### config.mk
export PLATFORM = asap7
export DESIGN_NAME = arb_mux_n
export DESIGN_NICKNAME = d
export VERILOG_FILES = /design/src/rtl/arb_mux_pkg.sv /design/src/rtl/rr_pick.sv /design/src/rtl/arb_mux_n.sv
export SDC_FILE = /design/constraint.sdc
export NUM_CORES = 1
export LEC_CHECK = 0
export ABC_AREA = 1
export BUFFER_PORTS_ARGS = -buffer_cell BUFx2_ASAP7_75t_R
export CORE_MARGIN = 1.2
export CORE_UTILIZATION = 46
export CORNER = BC
export DETAILED_ROUTE_END_ITERATION = 10
export HOLD_SLACK_MARGIN = 6.0
export PLACE_DENSITY = 0.8
export SETUP_SLACK_MARGIN = 50.0
export SLEW_MARGIN = 20
export SYNTH_ARGS = -nofsm -noshare
export SYNTH_HDL_FRONTEND = slang
export SYNTH_SLANG_ARGS = --single-unit
### constraint.sdc
# times in ps, capacitances in fF
create_clock -name clk -period 130 [get_ports clk]
set_input_delay 6.5 -clock clk [delete_from_list [all_inputs] [get_ports clk]]
set_output_delay 6.5 -clock clk [all_outputs]
set_load 3 [all_outputs]
### src/rtl/arb_mux_pkg.sv
// Shared defaults and helpers for the arbitrating multiplexer (arb_mux_n, rr_pick).
package arb_mux_pkg;

  localparam int ARB_N_CH_DEF       = 4;
  localparam int ARB_DATA_WIDTH_DEF = 32;

  // Index width for n channels; a single channel still needs one bit.
  function automatic int sel_width(input int n);
    return (n > 1) ? $clog2(n) : 1;
  endfunction

endpackage

### src/rtl/rr_pick.sv
// Rotating-mask priority picker: first request at or above ptr wins, else lowest request overall.
module rr_pick
  import arb_mux_pkg::*;
#(
  parameter  int N_CH  = ARB_N_CH_DEF,
  localparam int SEL_W = sel_width(N_CH)
) (
  input  logic [N_CH-1:0]  req,
  input  logic [SEL_W-1:0] ptr,
  output logic [N_CH-1:0]  gnt,
  output logic [SEL_W-1:0] gnt_idx
);

  logic [N_CH-1:0]  upper;
  logic             hit_up;
  logic             hit_any;
  logic [SEL_W-1:0] idx_up;
  logic [SEL_W-1:0] idx_any;

  always_comb begin
    upper   = '0;
    idx_up  = '0;
    idx_any = '0;
    gnt     = '0;
    for (int i = 0; i < N_CH; i++) begin
      upper[i] = req[i] && (i >= int'(ptr));
    end
    hit_up  = |upper;
    hit_any = |req;
    // Descending scan leaves the lowest set index in each candidate.
    for (int i = N_CH - 1; i >= 0; i--) begin
      if (upper[i]) idx_up = SEL_W'(i);
      if (req[i]) idx_any = SEL_W'(i);
    end
    gnt_idx = hit_up ? idx_up : idx_any;
    if (hit_any) gnt[gnt_idx] = 1'b1;
  end

endmodule

### src/rtl/arb_mux_n.sv
// N-input arbitrating mux with a single registered output slot and synchronous flush.
// ARB_MUX_RR_EN defined: round-robin pointer; undefined: fixed priority (lowest index wins).
module arb_mux_n
  import arb_mux_pkg::*;
#(
  parameter  int N_CH       = ARB_N_CH_DEF,
  parameter  int DATA_WIDTH = ARB_DATA_WIDTH_DEF,
  localparam int SEL_W      = sel_width(N_CH)
) (
  input  logic                       clk,
  input  logic                       rst,
  input  logic                       flush,
  input  logic [N_CH-1:0]            in_valid,
  input  logic [N_CH*DATA_WIDTH-1:0] in_data,
  output logic [N_CH-1:0]            in_ready,
  output logic                       out_valid,
  output logic [DATA_WIDTH-1:0]      out_data,
  output logic [SEL_W-1:0]           out_sel,
  input  logic                       out_ready
);

  logic [SEL_W-1:0]      ptr_p0;
  logic [SEL_W-1:0]      win_idx;
  logic [N_CH-1:0]       win_gnt;
  logic                  can_load;
  logic                  grant_en;
  logic                  xfer;
  logic [DATA_WIDTH-1:0] ch_data [N_CH];

  logic                  vld_p1;
  logic [DATA_WIDTH-1:0] data_p1;
  logic [SEL_W-1:0]      sel_p1;

  for (genvar k = 0; k < N_CH; k++) begin : g_ch
    assign ch_data[k] = in_data[k*DATA_WIDTH +: DATA_WIDTH];
  end

  rr_pick #(.N_CH(N_CH)) u_pick (
    .req     (in_valid),
    .ptr     (ptr_p0),
    .gnt     (win_gnt),
    .gnt_idx (win_idx)
  );

  assign can_load = !vld_p1 || out_ready;
  assign grant_en = !rst && !flush && can_load;
  assign in_ready = grant_en ? win_gnt : '0;
  assign xfer     = grant_en && (|in_valid);

`ifdef ARB_MUX_RR_EN
  logic [SEL_W-1:0] ptr_nxt;

  assign ptr_nxt = (int'(win_idx) == N_CH - 1) ? '0 : win_idx + SEL_W'(1);

  always_ff @(posedge clk) begin
    if (rst) begin
      ptr_p0 <= '0;
    end else if (xfer) begin
      ptr_p0 <= ptr_nxt;
    end
  end
`else
  assign ptr_p0 = '0;
`endif

  // Stage p1: the single output slot, loaded from the granted channel.
  always_ff @(posedge clk) begin
    if (rst) begin
      vld_p1  <= 1'b0;
      data_p1 <= '0;
      sel_p1  <= '0;
    end else if (flush) begin
      vld_p1 <= 1'b0;
    end else if (xfer) begin
      vld_p1  <= 1'b1;
      data_p1 <= ch_data[win_idx];
      sel_p1  <= win_idx;
    end else if (out_ready) begin
      vld_p1 <= 1'b0;
    end
  end

  assign out_valid = vld_p1;
  assign out_data  = data_p1;
  assign out_sel   = sel_p1;

endmodule

### Word level (Yosys, flattened, before mapping)

Index checks and enable logic that the tools add are counted.

* register bits: 35
* output and inout bits: 39

* $lt $le $gt $ge: 3
* bitwise operators: 2
* multiplexer cells: 13
* reduce and logical (&&, ||, !) cells: 12

Operators by type and width (number)
* $bmux 32 s2: 1
* $mux 32: 2
* $mux 2: 4
* $mux 4: 2
* $logic_and 1x1->1: 4
* $reduce_or 4->1: 1
* $ge 3x3->1 const B: 1
* $logic_not 1->1: 3
* $lt 2x3->1 const B: 1
* $mux 1: 3
* $not 2->3: 1
* $demux 1 s2: 1
* $ge 2x1->1 const B: 1
* $reduce_and 2->1: 1
* $reduce_bool 2->1: 1
* $reduce_or 2->1: 1
* $logic_or 1x1->1: 1
* $not 1->1: 1

### Longest topological paths before layout

Gate-level depths: netlist of run 1.

* depth after elaboration: 10
* mapped depth: 8
* gate-level depth less buffers: 6

### Modules after synthesis

A second synthesis of run 1 with hierarchy kept.

* cells, all modules: 574
* area total of the unflattened synthesis: 55.491 um^2

By module, submodules not included
* arb_mux_n: sequential area each 10.206 um^2, cells each 545, times used 1, area each 52.955 um^2
* rr_pick: sequential area each 0.000 um^2, cells each 29, times used 1, area each 2.537 um^2

### Least setup slack after synthesis of run 1

OpenSTA, ideal clock, no wires.

* kind: reg2reg
* from: reg vld_p1, in the netlist out_valid
* to: reg data_p1[15], in the netlist out_data[15]
* buffers on the path: 2
* arrival time: 134.1 ps
* setup time: 11.2 ps
* setup slack: -15.3 ps
* required time: 118.8 ps
* clock period less this slack: 145.3 ps
* stages on the path, launching flop included: 7
* cell sequence: DFFHQNx1 > NOR2x1 > OR2x6 > NOR2x2 > BUFx6f > BUFx4f > AOI21x1

* cells in the longest elaborated chain, start to end: 5

Ends and longest elaborated chain
* start: declaration: line arb_mux_n.sv:30 `logic vld_p1;`
* start signal: assignment: line arb_mux_n.sv:69 `vld_p1 <= 1'b0;`
* start signal: assignment: line arb_mux_n.sv:73 `vld_p1 <= 1'b0;`
* start signal: assignment: line arb_mux_n.sv:75 `vld_p1 <= 1'b1;`
* $logic_not 1->1: line arb_mux_n.sv:45 `assign can_load = !vld_p1 || out_ready;`
* $logic_or 1x1->1: line arb_mux_n.sv:45
* $logic_and 1x1->1: line arb_mux_n.sv:46 `assign grant_en = !rst && !flush && can_load;`
* $logic_and 1x1->1: line arb_mux_n.sv:48 `assign xfer = grant_en && (|in_valid);`
* $reduce_and 2->1 (no source line)
* end signal: assignment: line arb_mux_n.sv:76 `data_p1 <= ch_data[win_idx];`
* end: declaration: line arb_mux_n.sv:31 `logic [DATA_WIDTH-1:0] data_p1;`

Every way passes these cells.
A chain may end at the register's enable or synchronous reset.

### Worst setup path in the final report of run 1

* from: reg vld_p1, in the netlist out_valid
* to: out in_ready[3]

* cells in the longest elaborated chain, start to end: 4

Ends and longest elaborated chain
* $logic_not 1->1: line arb_mux_n.sv:45
* $logic_or 1x1->1: line arb_mux_n.sv:45
* $logic_and 1x1->1: line arb_mux_n.sv:46
* $mux 4: line arb_mux_n.sv:47 `assign in_ready = grant_en ? win_gnt : '0;`
* end: declaration: line arb_mux_n.sv:15 `output logic [N_CH-1:0] in_ready,`

Every way passes these cells.

==> impl_metrics.env, run 1 <==
export IMPL_whs_endpoint="out_valid$_SDFFE_PP0P_"
export IMPL_io_buffers=174
export IMPL_syn_num_nets=567
export IMPL_wl_per_cell_um=2.16
export IMPL_p_sw_mw=0.627
export IMPL_antenna_cells=0
export IMPL_cts_tree="built"
export IMPL_die_w_um=13.3
export IMPL_die_area_um2=177
export IMPL_crit_required_ps=124
export IMPL_violations="hold timing, setup timing"
export IMPL_timing_final_crit_share_pct=137
export IMPL_clkPwrFrac_pct=18.5
export IMPL_hpwl_um=1180
export IMPL_r2r_setup_slack_ps=-43
export IMPL_drt_total_wl_um=2070
export IMPL_rsz0062_at_grt="yes"
export IMPL_end_kind="output port"
export IMPL_r2r_start="out_valid$_SDFFE_PP0P_"
export IMPL_cts_buffers=5
export IMPL_min_path_type="in -> reg"
export IMPL_path_max_fanout=3
export IMPL_clock_skew_ps=2.25
export IMPL_layout_commonest_cell="BUFx2"
export IMPL_netlist_area_um2=54.7
export IMPL_relSlewSlack_pct=70.1
export IMPL_cts_num_sinks=35
export IMPL_route_detailed_drc=0
export IMPL_fin_hold_ws_ps=-4.28
export IMPL_sequentialPowerShare_pct=26.6
export IMPL_drive_above_1_share_pct=58.4
export IMPL_start_util_pct=47.8
export IMPL_htree_levels=2
export IMPL_min_from="out_ready"
export IMPL_final_cell_mix="328 x BUFx2, 98 x AOI21x1, 98 x OAI21x1"
export IMPL_worstSetupStartpointType="flip-flop"
export IMPL_clkTransAtPathRegs_ps=17
export IMPL_cts_max_path_buffers=2
export IMPL_hold_violations=1
export IMPL_status="finished, violations left"
export IMPL_crit_start="out_valid$_SDFFE_PP0P_"
export IMPL_nNetsFinal=1014
export IMPL_viasPerCell=6.48
export IMPL_ant_nets=0
export IMPL_fill_cells=376
export IMPL_p_leak_nw=59.2
export IMPL_ir_worst_vdd_v=0.0102
export IMPL_synth_seq_cells=35
export IMPL_slew_viol_final=0
export IMPL_min_path_cells=3
export IMPL_grt_first_pass_wirelength_um=2900
export IMPL_overflow=0
export IMPL_maxCapViolCount=0
export IMPL_yosysWarningCount=1
export IMPL_core_area_um2=114
export IMPL_die_y_um=13.3
export IMPL_pwr_share_comb_pct=54.9
export IMPL_area_delta_synth_final_pct=73.6
export IMPL_grt_max_degree=36
export IMPL_powerDensity_nw_per_um2=17900
export IMPL_seq_area_frac_synth_pct=18.7
export IMPL_root_buffer="BUFx4"
export IMPL_internal_power_mw=1.07
export IMPL_row_count=39
export IMPL_synth_cells=431
export IMPL_worstPathArrival_ps=172
export IMPL_avgSynthCellArea_um2=0.127
export IMPL_grt_pass1_vias=5889
export IMPL_finalPower_mw=1.70
export IMPL_final_util_pct=83.0
export IMPL_io_pins=175
export IMPL_worst_pin_slew_ps=95.5
export IMPL_crit_type="reg -> out"
export IMPL_first_pass_iters=4
export IMPL_grt_usage_pct=12.5
export IMPL_period_needed_ps=178
export IMPL_timing_rr_end="out_data[17]$_SDFFE_PP0P_"
export IMPL_rr_worst_depth=8
export IMPL_num_vias=6200
export IMPL_insertion_delay_ps=41
export IMPL_setup_ws_ps=-48.4
export IMPL_drt_first_iter_violations=77
export IMPL_multi_input_comb_area_um2=37.8
export IMPL_synth_cell_types=21
export IMPL_max_freq_ghz=5.61
export IMPL_switching_share_pct=36.9
export IMPL_gp_congestion=0.544
export IMPL_seq_area_um2=10.2
export IMPL_setup_viol=39
[registers in the layout, indices dropped and copies added, names as in the netlist]
| name | count |
|---|---|
| out_data | 32 |
| out_sel | 2 |
| out_valid | 1 |
[stage by stage]
step / setup slack [ps] / cell area (um^2) / TNS [ps] / hold WS, ps / instances
after floorplan: -12.4 / 55.1 / -405 / 14.1 / 431
after global placement: -18.9 / 71.9 / -623 / 34.3 / 694
after detailed placement: -21.4 / 71.9 / -692 / 34.7 / 694
after CTS: -48.9 / 89.6 / -1500 / -7.06 / 896
after global routing: -51.3 / 94.9 / -1763 / -4.28 / 957
final: -48.4 / 94.9 / -1569 / -4.28 / 957
[worst max path at each step]
| stage | endpoint | slack, ps | depth (start not counted) |
|---|---|---|---|
| floorplan | out_data[0]$_SDFFE_PP0P_ | -12 | 6 |
| global placement | out_data[9]$_SDFFE_PP0P_ | -19 | 6 |
| detailed placement | out_data[11]$_SDFFE_PP0P_ | -21 | 6 |
| CTS | in_ready[3] | -49 | 6 |
| global route | in_ready[3] | -51 | 6 |
| finish | in_ready[3] | -48 | 6 |
[repair_timing]
item / CTS / global route
resized for setup: 83 / 18
gates cloned: 4 / 0
hold endpoints to repair: 33 / 33
hold buffers: 150 / 43
pin swaps: 29 / 5
setup buffers: 40 / 18
endpoints found under the setup margin: 74 / 74
[per-layer routing]
| metal | vias to the layer above | track usage [%] | share of wire (%) | routed length (um) |
|---|---|---|---|---|
| M2 | 3209 | 23.3 | 29 | 592 |
| M5 | 0 | 4.68 | 7.0 | 145 |
| M3 | 484 | 28.1 | 54 | 1120 |
| M4 | 139 | 4.41 | 10 | 213 |
| M6 | 0 | 0 | 0 | 0 |
| M7 | - | 0 | 0 | 0 |
| M1 | 2368 | - | - | - |
[area by class of cell]
type | instances | area share [%]
timing repair buffer | 484 | 43.7
multi-input combinational | 309 | 39.9
sequential | 35 | 10.8
tap | 78 | 2.40
inverter | 43 | 2.26
clock buffer | 7 | 0.906
clock inverter | 1 | 0.0768
[cell usage after synthesis (all sizes together)]
| cell type | n | area, um^2 |
|---|---|---|
| AOI21 | 98 | 11.4 |
| AND3 | 3 | 0.262 |
| NAND2 | 2 | 0.175 |
| INV | 43 | 2.00 |
| OA21 | 2 | 0.204 |
| NAND3 | 64 | 10.3 |
| DFFHQN | 35 | 10.2 |
| OA211 | 1 | 0.117 |
| BUF | 45 | 4.87 |
| AND4 | 1 | 0.102 |
| NOR2 | 38 | 3.44 |
| OAI21 | 98 | 11.4 |
| OR2 | 1 | 0.175 |
[cells by family (layout without fill, tap and decap cells)]
family	count (synthesis)	count (layout)	share of synthesized area, %
AO/OA/AOI/OAI	199	199	42.4
buffers and inverters	88	535	12.6
AND/OR/NAND/NOR	109	110	26.4
flip-flops	35	35	18.7
[worst max-delay path, stage by stage (launching register included)]
cell and delay (ps):
DFFHQNx1 42, NOR2x1 13, OR2x6 20, BUFx6f 13, INVx4 5, AND4x1 20, BUFx3 16
[power groups by stage]
stage	clock network [mW]	registers, mW	logic, mW
after floorplan	0	0.463	0.457
after global placement	0	0.464	0.662
after detailed placement	0	0.464	0.671
after CTS	0.315	0.451	0.850
after global routing	0.326	0.452	0.964
final	0.315	0.452	0.934
Note: power is estimated with default switching activity, not from simulation.
==> inputs of run 2 (changes only) <==
--- a/config.mk
+++ b/config.mk
@@ -7,7 +7,8 @@
 export LEC_CHECK = 0
 export ABC_AREA = 1
 export BUFFER_PORTS_ARGS = -buffer_cell BUFx2_ASAP7_75t_R
-export CORE_MARGIN = 1.2
+export CORE_ASPECT_RATIO = 0.9
+export CORE_MARGIN = 2
 export CORE_UTILIZATION = 46
 export CORNER = BC
 export DETAILED_ROUTE_END_ITERATION = 10
==> run 2 against run 1 <==
Largest cell class unchanged; sequential share of layout area up 0.20 points; maximum frequency down 0.30%; first-iteration DRC count is 64% higher; hold slack worse by 1.6 ps; sequential cell count unchanged; the flow still finishes with violations (hold timing, setup timing); sequential power about the same; largest power group unchanged.
==> impl_metrics.env, run 2 (synthesized netlist as in run 1, its figures left out) <==
export IMPL_gp_congestion=0.563
export IMPL_p_leak_nw=57.1
export IMPL_violations="hold timing, setup timing"
export IMPL_antenna_cells=0
export IMPL_insertion_delay_ps=42
export IMPL_placed_cells=684
export IMPL_grt_usage_pct=11.0
export IMPL_crit_required_ps=124
export IMPL_num_vias=6312
export IMPL_wl_per_cell_um=2.37
export IMPL_core_area_um2=114
export IMPL_rsz0062_at_grt="yes"
export IMPL_area_delta_synth_final_pct=70.4
export IMPL_cts_max_path_buffers=2
export IMPL_drive_above_1_share_pct=58.3
export IMPL_period_needed_ps=179
export IMPL_htree_levels=2
export IMPL_die_y_um=14.3
export IMPL_fin_hold_ws_ps=-5.92
export IMPL_whs_endpoint="out_valid$_SDFFE_PP0P_"
export IMPL_rr_worst_depth=7
export IMPL_sequentialPowerShare_pct=26.9
export IMPL_p_sw_mw=0.625
export IMPL_setup_viol=39
export IMPL_cts_tree="built"
export IMPL_row_count=37
export IMPL_drt_first_iter_violations=126
export IMPL_first_pass_iters=5
export IMPL_wl_m2_um=648
export IMPL_maxCapViolCount=0
export IMPL_nNetsFinal=1015
export IMPL_status="finished, violations left"
export IMPL_clkTransAtPathRegs_ps=19
export IMPL_largest_reg_flops=32
export IMPL_max_freq_ghz=5.59
export IMPL_multi_input_comb_area_um2=37.8
export IMPL_internal_power_mw=1.05
export IMPL_timing_final_crit_share_pct=138
export IMPL_viasPerCell=6.62
export IMPL_hpwl_um=1320
export IMPL_end_kind="output port"
export IMPL_route_detailed_drc=0
export IMPL_fill_cells=422
export IMPL_min_from="out_ready"
export IMPL_clock_skew_ps=3.40
export IMPL_path_max_fanout=3
export IMPL_min_path_type="in -> reg"
export IMPL_io_buffers=174
export IMPL_finalPower_mw=1.68
export IMPL_grt_first_pass_wirelength_um=3130
export IMPL_cts_num_sinks=35
export IMPL_worstSetupStartpointType="flip-flop"
export IMPL_grt_pass1_vias=5788
export IMPL_cts_buffers=5
export IMPL_dr_wl_m3_um=1180
export IMPL_grt_max_degree=36
export IMPL_fin_setup_tns_ps=-1465
export IMPL_relSlewSlack_pct=72.6
export IMPL_start_util_pct=48.0
export IMPL_r2r_setup_slack_ps=-42
export IMPL_pwr_share_comb_pct=54.5
export IMPL_timing_rr_end="out_data[18]$_SDFFE_PP0P_"
export IMPL_worstPathArrival_ps=172
export IMPL_setup_ws_ps=-48.9
export IMPL_wl_m4_um=281
export IMPL_ant_nets=0
export IMPL_powerDensity_nw_per_um2=18000
export IMPL_overflow=0
export IMPL_die_area_um2=222
export IMPL_fin_cells=954
export IMPL_die_w_um=15.5
export IMPL_layout_commonest_cell="BUFx2"
export IMPL_ir_worst_vdd_v=0.00642
export IMPL_clkPwrFrac_pct=18.5
export IMPL_worst_pin_slew_ps=87.6
export IMPL_crit_type="reg -> out"
export IMPL_drt_total_wl_um=2260
export IMPL_slew_viol_final=0
export IMPL_seq_area_um2=10.2
export IMPL_switching_share_pct=37.3
export IMPL_hold_violations=1
export IMPL_min_path_cells=3
export IMPL_root_buffer="BUFx4"
export IMPL_r2r_start="out_valid$_SDFFE_PP0P_"
export IMPL_final_cell_mix="331 x BUFx2, 115 x BUFx3, 98 x AOI21x1, 98 x OAI21x1, 64 x NAND3x1"
export IMPL_io_pins=175
==> run 2: worst max path at each step <==
stage | start | to | slack (ps)
floorplan | out_valid$_SDFFE_PP0P_ | out_data[0]$_SDFFE_PP0P_ | -12
global placement | out_valid$_SDFFE_PP0P_ | out_data[12]$_SDFFE_PP0P_ | -22
detailed placement | out_valid$_SDFFE_PP0P_ | out_data[14]$_SDFFE_PP0P_ | -24
CTS | out_valid$_SDFFE_PP0P_ | in_ready[3] | -49
global route | out_valid$_SDFFE_PP0P_ | in_ready[3] | -54
finish | out_valid$_SDFFE_PP0P_ | in_ready[3] | -49
==> run 2: what timing repair did <==
| action | CTS | global route |
|---|---|---|
| cloned | 5 | 0 |
| endpoints found under the hold margin | 33 | 33 |
| resized for setup | 66 | 5 |
| setup buffers | 43 | 20 |
| hold buffers | 149 | 45 |
| setup endpoints to repair | 74 | 74 |
| pin swaps | 11 | 1 |
==> run 2: per-stage QoR <==
stage          setup WS (ps)  instance area, um^2  utilization (%)
6_report               -48.9                 93.2             81.9
5_1_grt                -53.6                 93.2             81.9
4_1_cts                -48.9                 87.9             77.3
3_5_place_dp           -23.9                 70.6             62.1
3_3_place_gp           -22.4                 70.6             62.1
2_1_floorplan          -12.4                 55.1                -
==> run 2: critical path, stage by stage, from the launching register on <==
cell      delay (ps)
DFFHQNx1          42
NOR2x1            13
OR2x6             20
BUFx6f            12
INVx3              5
AND4x1            20
BUFx3             16
==> run 2: layer usage <==
layer,vias up,global-route usage [%],part of all wire (%)
M2,3295,19.8,29
M6,0,0,0
M3,520,23.7,52
M1,2370,-,-
M4,127,5.20,12
M5,0,4.45,6.5
M7,-,0,0
==> run 2: cell type report <==
type / count / share of cell area (%)
Timing Repair Buffer: 485 / 43.0
Multi-Input combinational cell: 309 / 40.5
Sequential cell: 35 / 11.0
Tap cell: 74 / 2.32
Inverter: 43 / 2.28
Clock buffer: 8 / 0.954
==> run 2: power by group through the flow <==
stage                     clock network [mW]  registers, mW  logic [mW]
after detailed placement                   0          0.464       0.656
after CTS                              0.306          0.451       0.832
after global placement                     0          0.464       0.646
after floorplan                            0          0.463       0.457
final                                  0.310          0.452       0.914
after global routing                   0.317          0.452       0.943
==> inputs of run 3 (changes only) <==
--- a/config.mk
+++ b/config.mk
@@ -9,11 +9,11 @@
 export BUFFER_PORTS_ARGS = -buffer_cell BUFx2_ASAP7_75t_R
 export CORE_ASPECT_RATIO = 0.9
 export CORE_MARGIN = 2
-export CORE_UTILIZATION = 46
+export CORE_UTILIZATION = 51
 export CORNER = BC
 export DETAILED_ROUTE_END_ITERATION = 10
 export HOLD_SLACK_MARGIN = 6.0
-export PLACE_DENSITY = 0.8
+export PLACE_DENSITY = 0.83
 export SETUP_SLACK_MARGIN = 50.0
 export SLEW_MARGIN = 20
 export SYNTH_ARGS = -nofsm -noshare
==> constraint.sdc (replaced) <==
# times in ps, capacitances in fF
create_clock -name clk -period 185 [get_ports clk]
set_input_delay 9.25 -clock clk [delete_from_list [all_inputs] [get_ports clk]]
set_output_delay 9.25 -clock clk [all_outputs]
set_load 3 [all_outputs]
==> run 3 against run 2 <==
Via count shrank 13%; sequential power shrank 30%; combinational power down 38%; largest cell class is now multi-input gates; the run now ends clean; final cell count down 14%.
==> impl_metrics.env, run 3 (synthesized netlist as in run 1, its figures left out) <==
export IMPL_status="finished, final reports clean"
export IMPL_min_from="in_data[87]"
export IMPL_wl_per_cell_um=2.20
export IMPL_ir_worst_vdd_v=0.00514
export IMPL_route_detailed_drc=0
export IMPL_first_pass_iters=4
export IMPL_final_util_pct=79.6
export IMPL_path_delay_family="simple AND/OR/NAND/NOR gates"
export IMPL_core_area_um2=103
export IMPL_area_delta_synth_final_pct=49.4
export IMPL_fin_cells=820
export IMPL_max_freq_ghz=5.83
export IMPL_crit_type="reg -> reg"
export IMPL_period_needed_ps=172
export IMPL_relSlewSlack_pct=71.7
export IMPL_path_buf_inv=3
export IMPL_grt_first_pass_wirelength_um=2720
export IMPL_largest_reg_flops=32
export IMPL_r2r_start="out_valid$_SDFFE_PP0P_"
export IMPL_rr_worst_depth=8
export IMPL_cts_tree="built"
export IMPL_clkTransAtPathRegs_ps=17
export IMPL_drt_total_wl_um=1810
export IMPL_root_buffer="BUFx4"
export IMPL_crit_chain="NOR2x1 -> OR2x6 -> BUFx6f -> NOR2x2 -> BUFx3 -> BUFx6f -> OAI21x1 -> AOI21x1"
export IMPL_ant_nets=0
export IMPL_timing_final_crit_share_pct=92.8
export IMPL_row_count=35
export IMPL_maxCapViolCount=0
export IMPL_path_max_fanout=7
export IMPL_fin_setup_tns_ps=0
export IMPL_gp_congestion=0.537
export IMPL_hold_violations=0
export IMPL_min_path_cells=6
export IMPL_overflow=0
export IMPL_setup_ws_ps=13.4
export IMPL_drive_above_1_share_pct=50.1
export IMPL_place_ws_ps=24.5
export IMPL_drt_first_iter_violations=93
export IMPL_cts_max_path_buffers=2
export IMPL_worstPathArrival_ps=204
export IMPL_insertion_delay_ps=41
export IMPL_hpwl_um=1210
export IMPL_powerDensity_nw_per_um2=13200
export IMPL_min_path_type="in -> reg"
export IMPL_cts_num_sinks=35
export IMPL_critPathSlowestCell="DFFHQNx1"
export IMPL_crit_required_ps=217
export IMPL_setup_viol=0
export IMPL_fin_hold_ws_ps=6.07
export IMPL_slowest_delay_ps=42
export IMPL_num_vias=5488
export IMPL_clock_skew_ps=1.83
export IMPL_grt_usage_pct=10.1
export IMPL_antenna_cells=0
export IMPL_final_cell_mix="317 x BUFx2, 98 x AOI21x1, 98 x OAI21x1"
export IMPL_slew_viol_final=0
export IMPL_nNetsFinal=885
export IMPL_p_leak_nw=47.4
export IMPL_htree_levels=2
export IMPL_crit_cells=8
export IMPL_crit_start="out_valid$_SDFFE_PP0P_"
export IMPL_grt_pass1_vias=5227
export IMPL_grt_max_degree=65
export IMPL_cp_common_cell="BUFx6f"
export IMPL_fill_cells=400
export IMPL_die_area_um2=206
export IMPL_io_buffers=174
export IMPL_cts_buffers=5
export IMPL_start_util_pct=53.3
export IMPL_placed_cells=649
export IMPL_worst_pin_slew_ps=90.7
export IMPL_layout_commonest_cell="BUFx2"
export IMPL_die_w_um=14.9
export IMPL_die_y_um=13.8
export IMPL_io_pins=175
export IMPL_rsz0062_at_grt="yes"
export IMPL_end_kind="flip-flop"
export IMPL_worstSetupStartpointType="flip-flop"
export IMPL_viasPerCell=6.69
## run 3: final timing paths
path	end	slack [ps]
worst max-delay path	out_data[3]$_SDFFE_PP0P_	13
worst min-delay path	out_data[23]$_SDFFE_PP0P_	6
worst max register to register	out_data[3]$_SDFFE_PP0P_	13
worst min register to register	out_data[5]$_SDFFE_PP0P_	47
## run 3: routing by layer
layer	vias to the layer above	GRT usage, %	routed length (um)
M1	2109	-	-
M2	2832	20.4	571
M3	433	19.8	858
M4	114	4.93	245
M5	0	3.92	131
M6	0	0	0
M7	-	0	0
## run 3: where the power goes
group | total [mW] | internal [mW] | switching (mW)
logic | 0.564 | 0.262 | 0.302
registers | 0.317 | 0.311 | 0.00621
clock network | 0.198 | 0.0976 | 0.100
## run 3: what timing repair did
| item | CTS | global route |
|---|---|---|
| endpoints found under the setup margin | 39 | 39 |
| pin swaps | 5 | 9 |
| gates cloned | 1 | 1 |
| gates resized for setup | 14 | 10 |
| hold buffers | 134 | 12 |
| setup buffers | 9 | 6 |
| hold endpoints to repair | 33 | 12 |
## run 3: layout make-up
class	instances	area (um^2)	area share (%)
Multi-Input combinational cell	308	37.7	46.1
Inverter	43	2.04	2.50
Timing Repair Buffer	356	28.9	35.4
Clock buffer	8	0.816	0.999
Tap cell	70	2.04	2.50
Sequential cell	35	10.2	12.5
## run 3: tightest hold or removal path, cell delays in order
cell and delay (ps):
BUFx2 11, OAI21x1 5, AOI21x1 7, NOR2x1 8
BUFx2 13, AOI21x1 6
## run 3: per-stage QoR
stage / power (mW) / instance area (um^2)
after floorplan: 0.646 / 55.1
after global placement: 0.760 / 67.8
after detailed placement: 0.766 / 67.8
after CTS: 1.06 / 79.9
after global routing: 1.11 / 81.7
final: 1.08 / 81.7
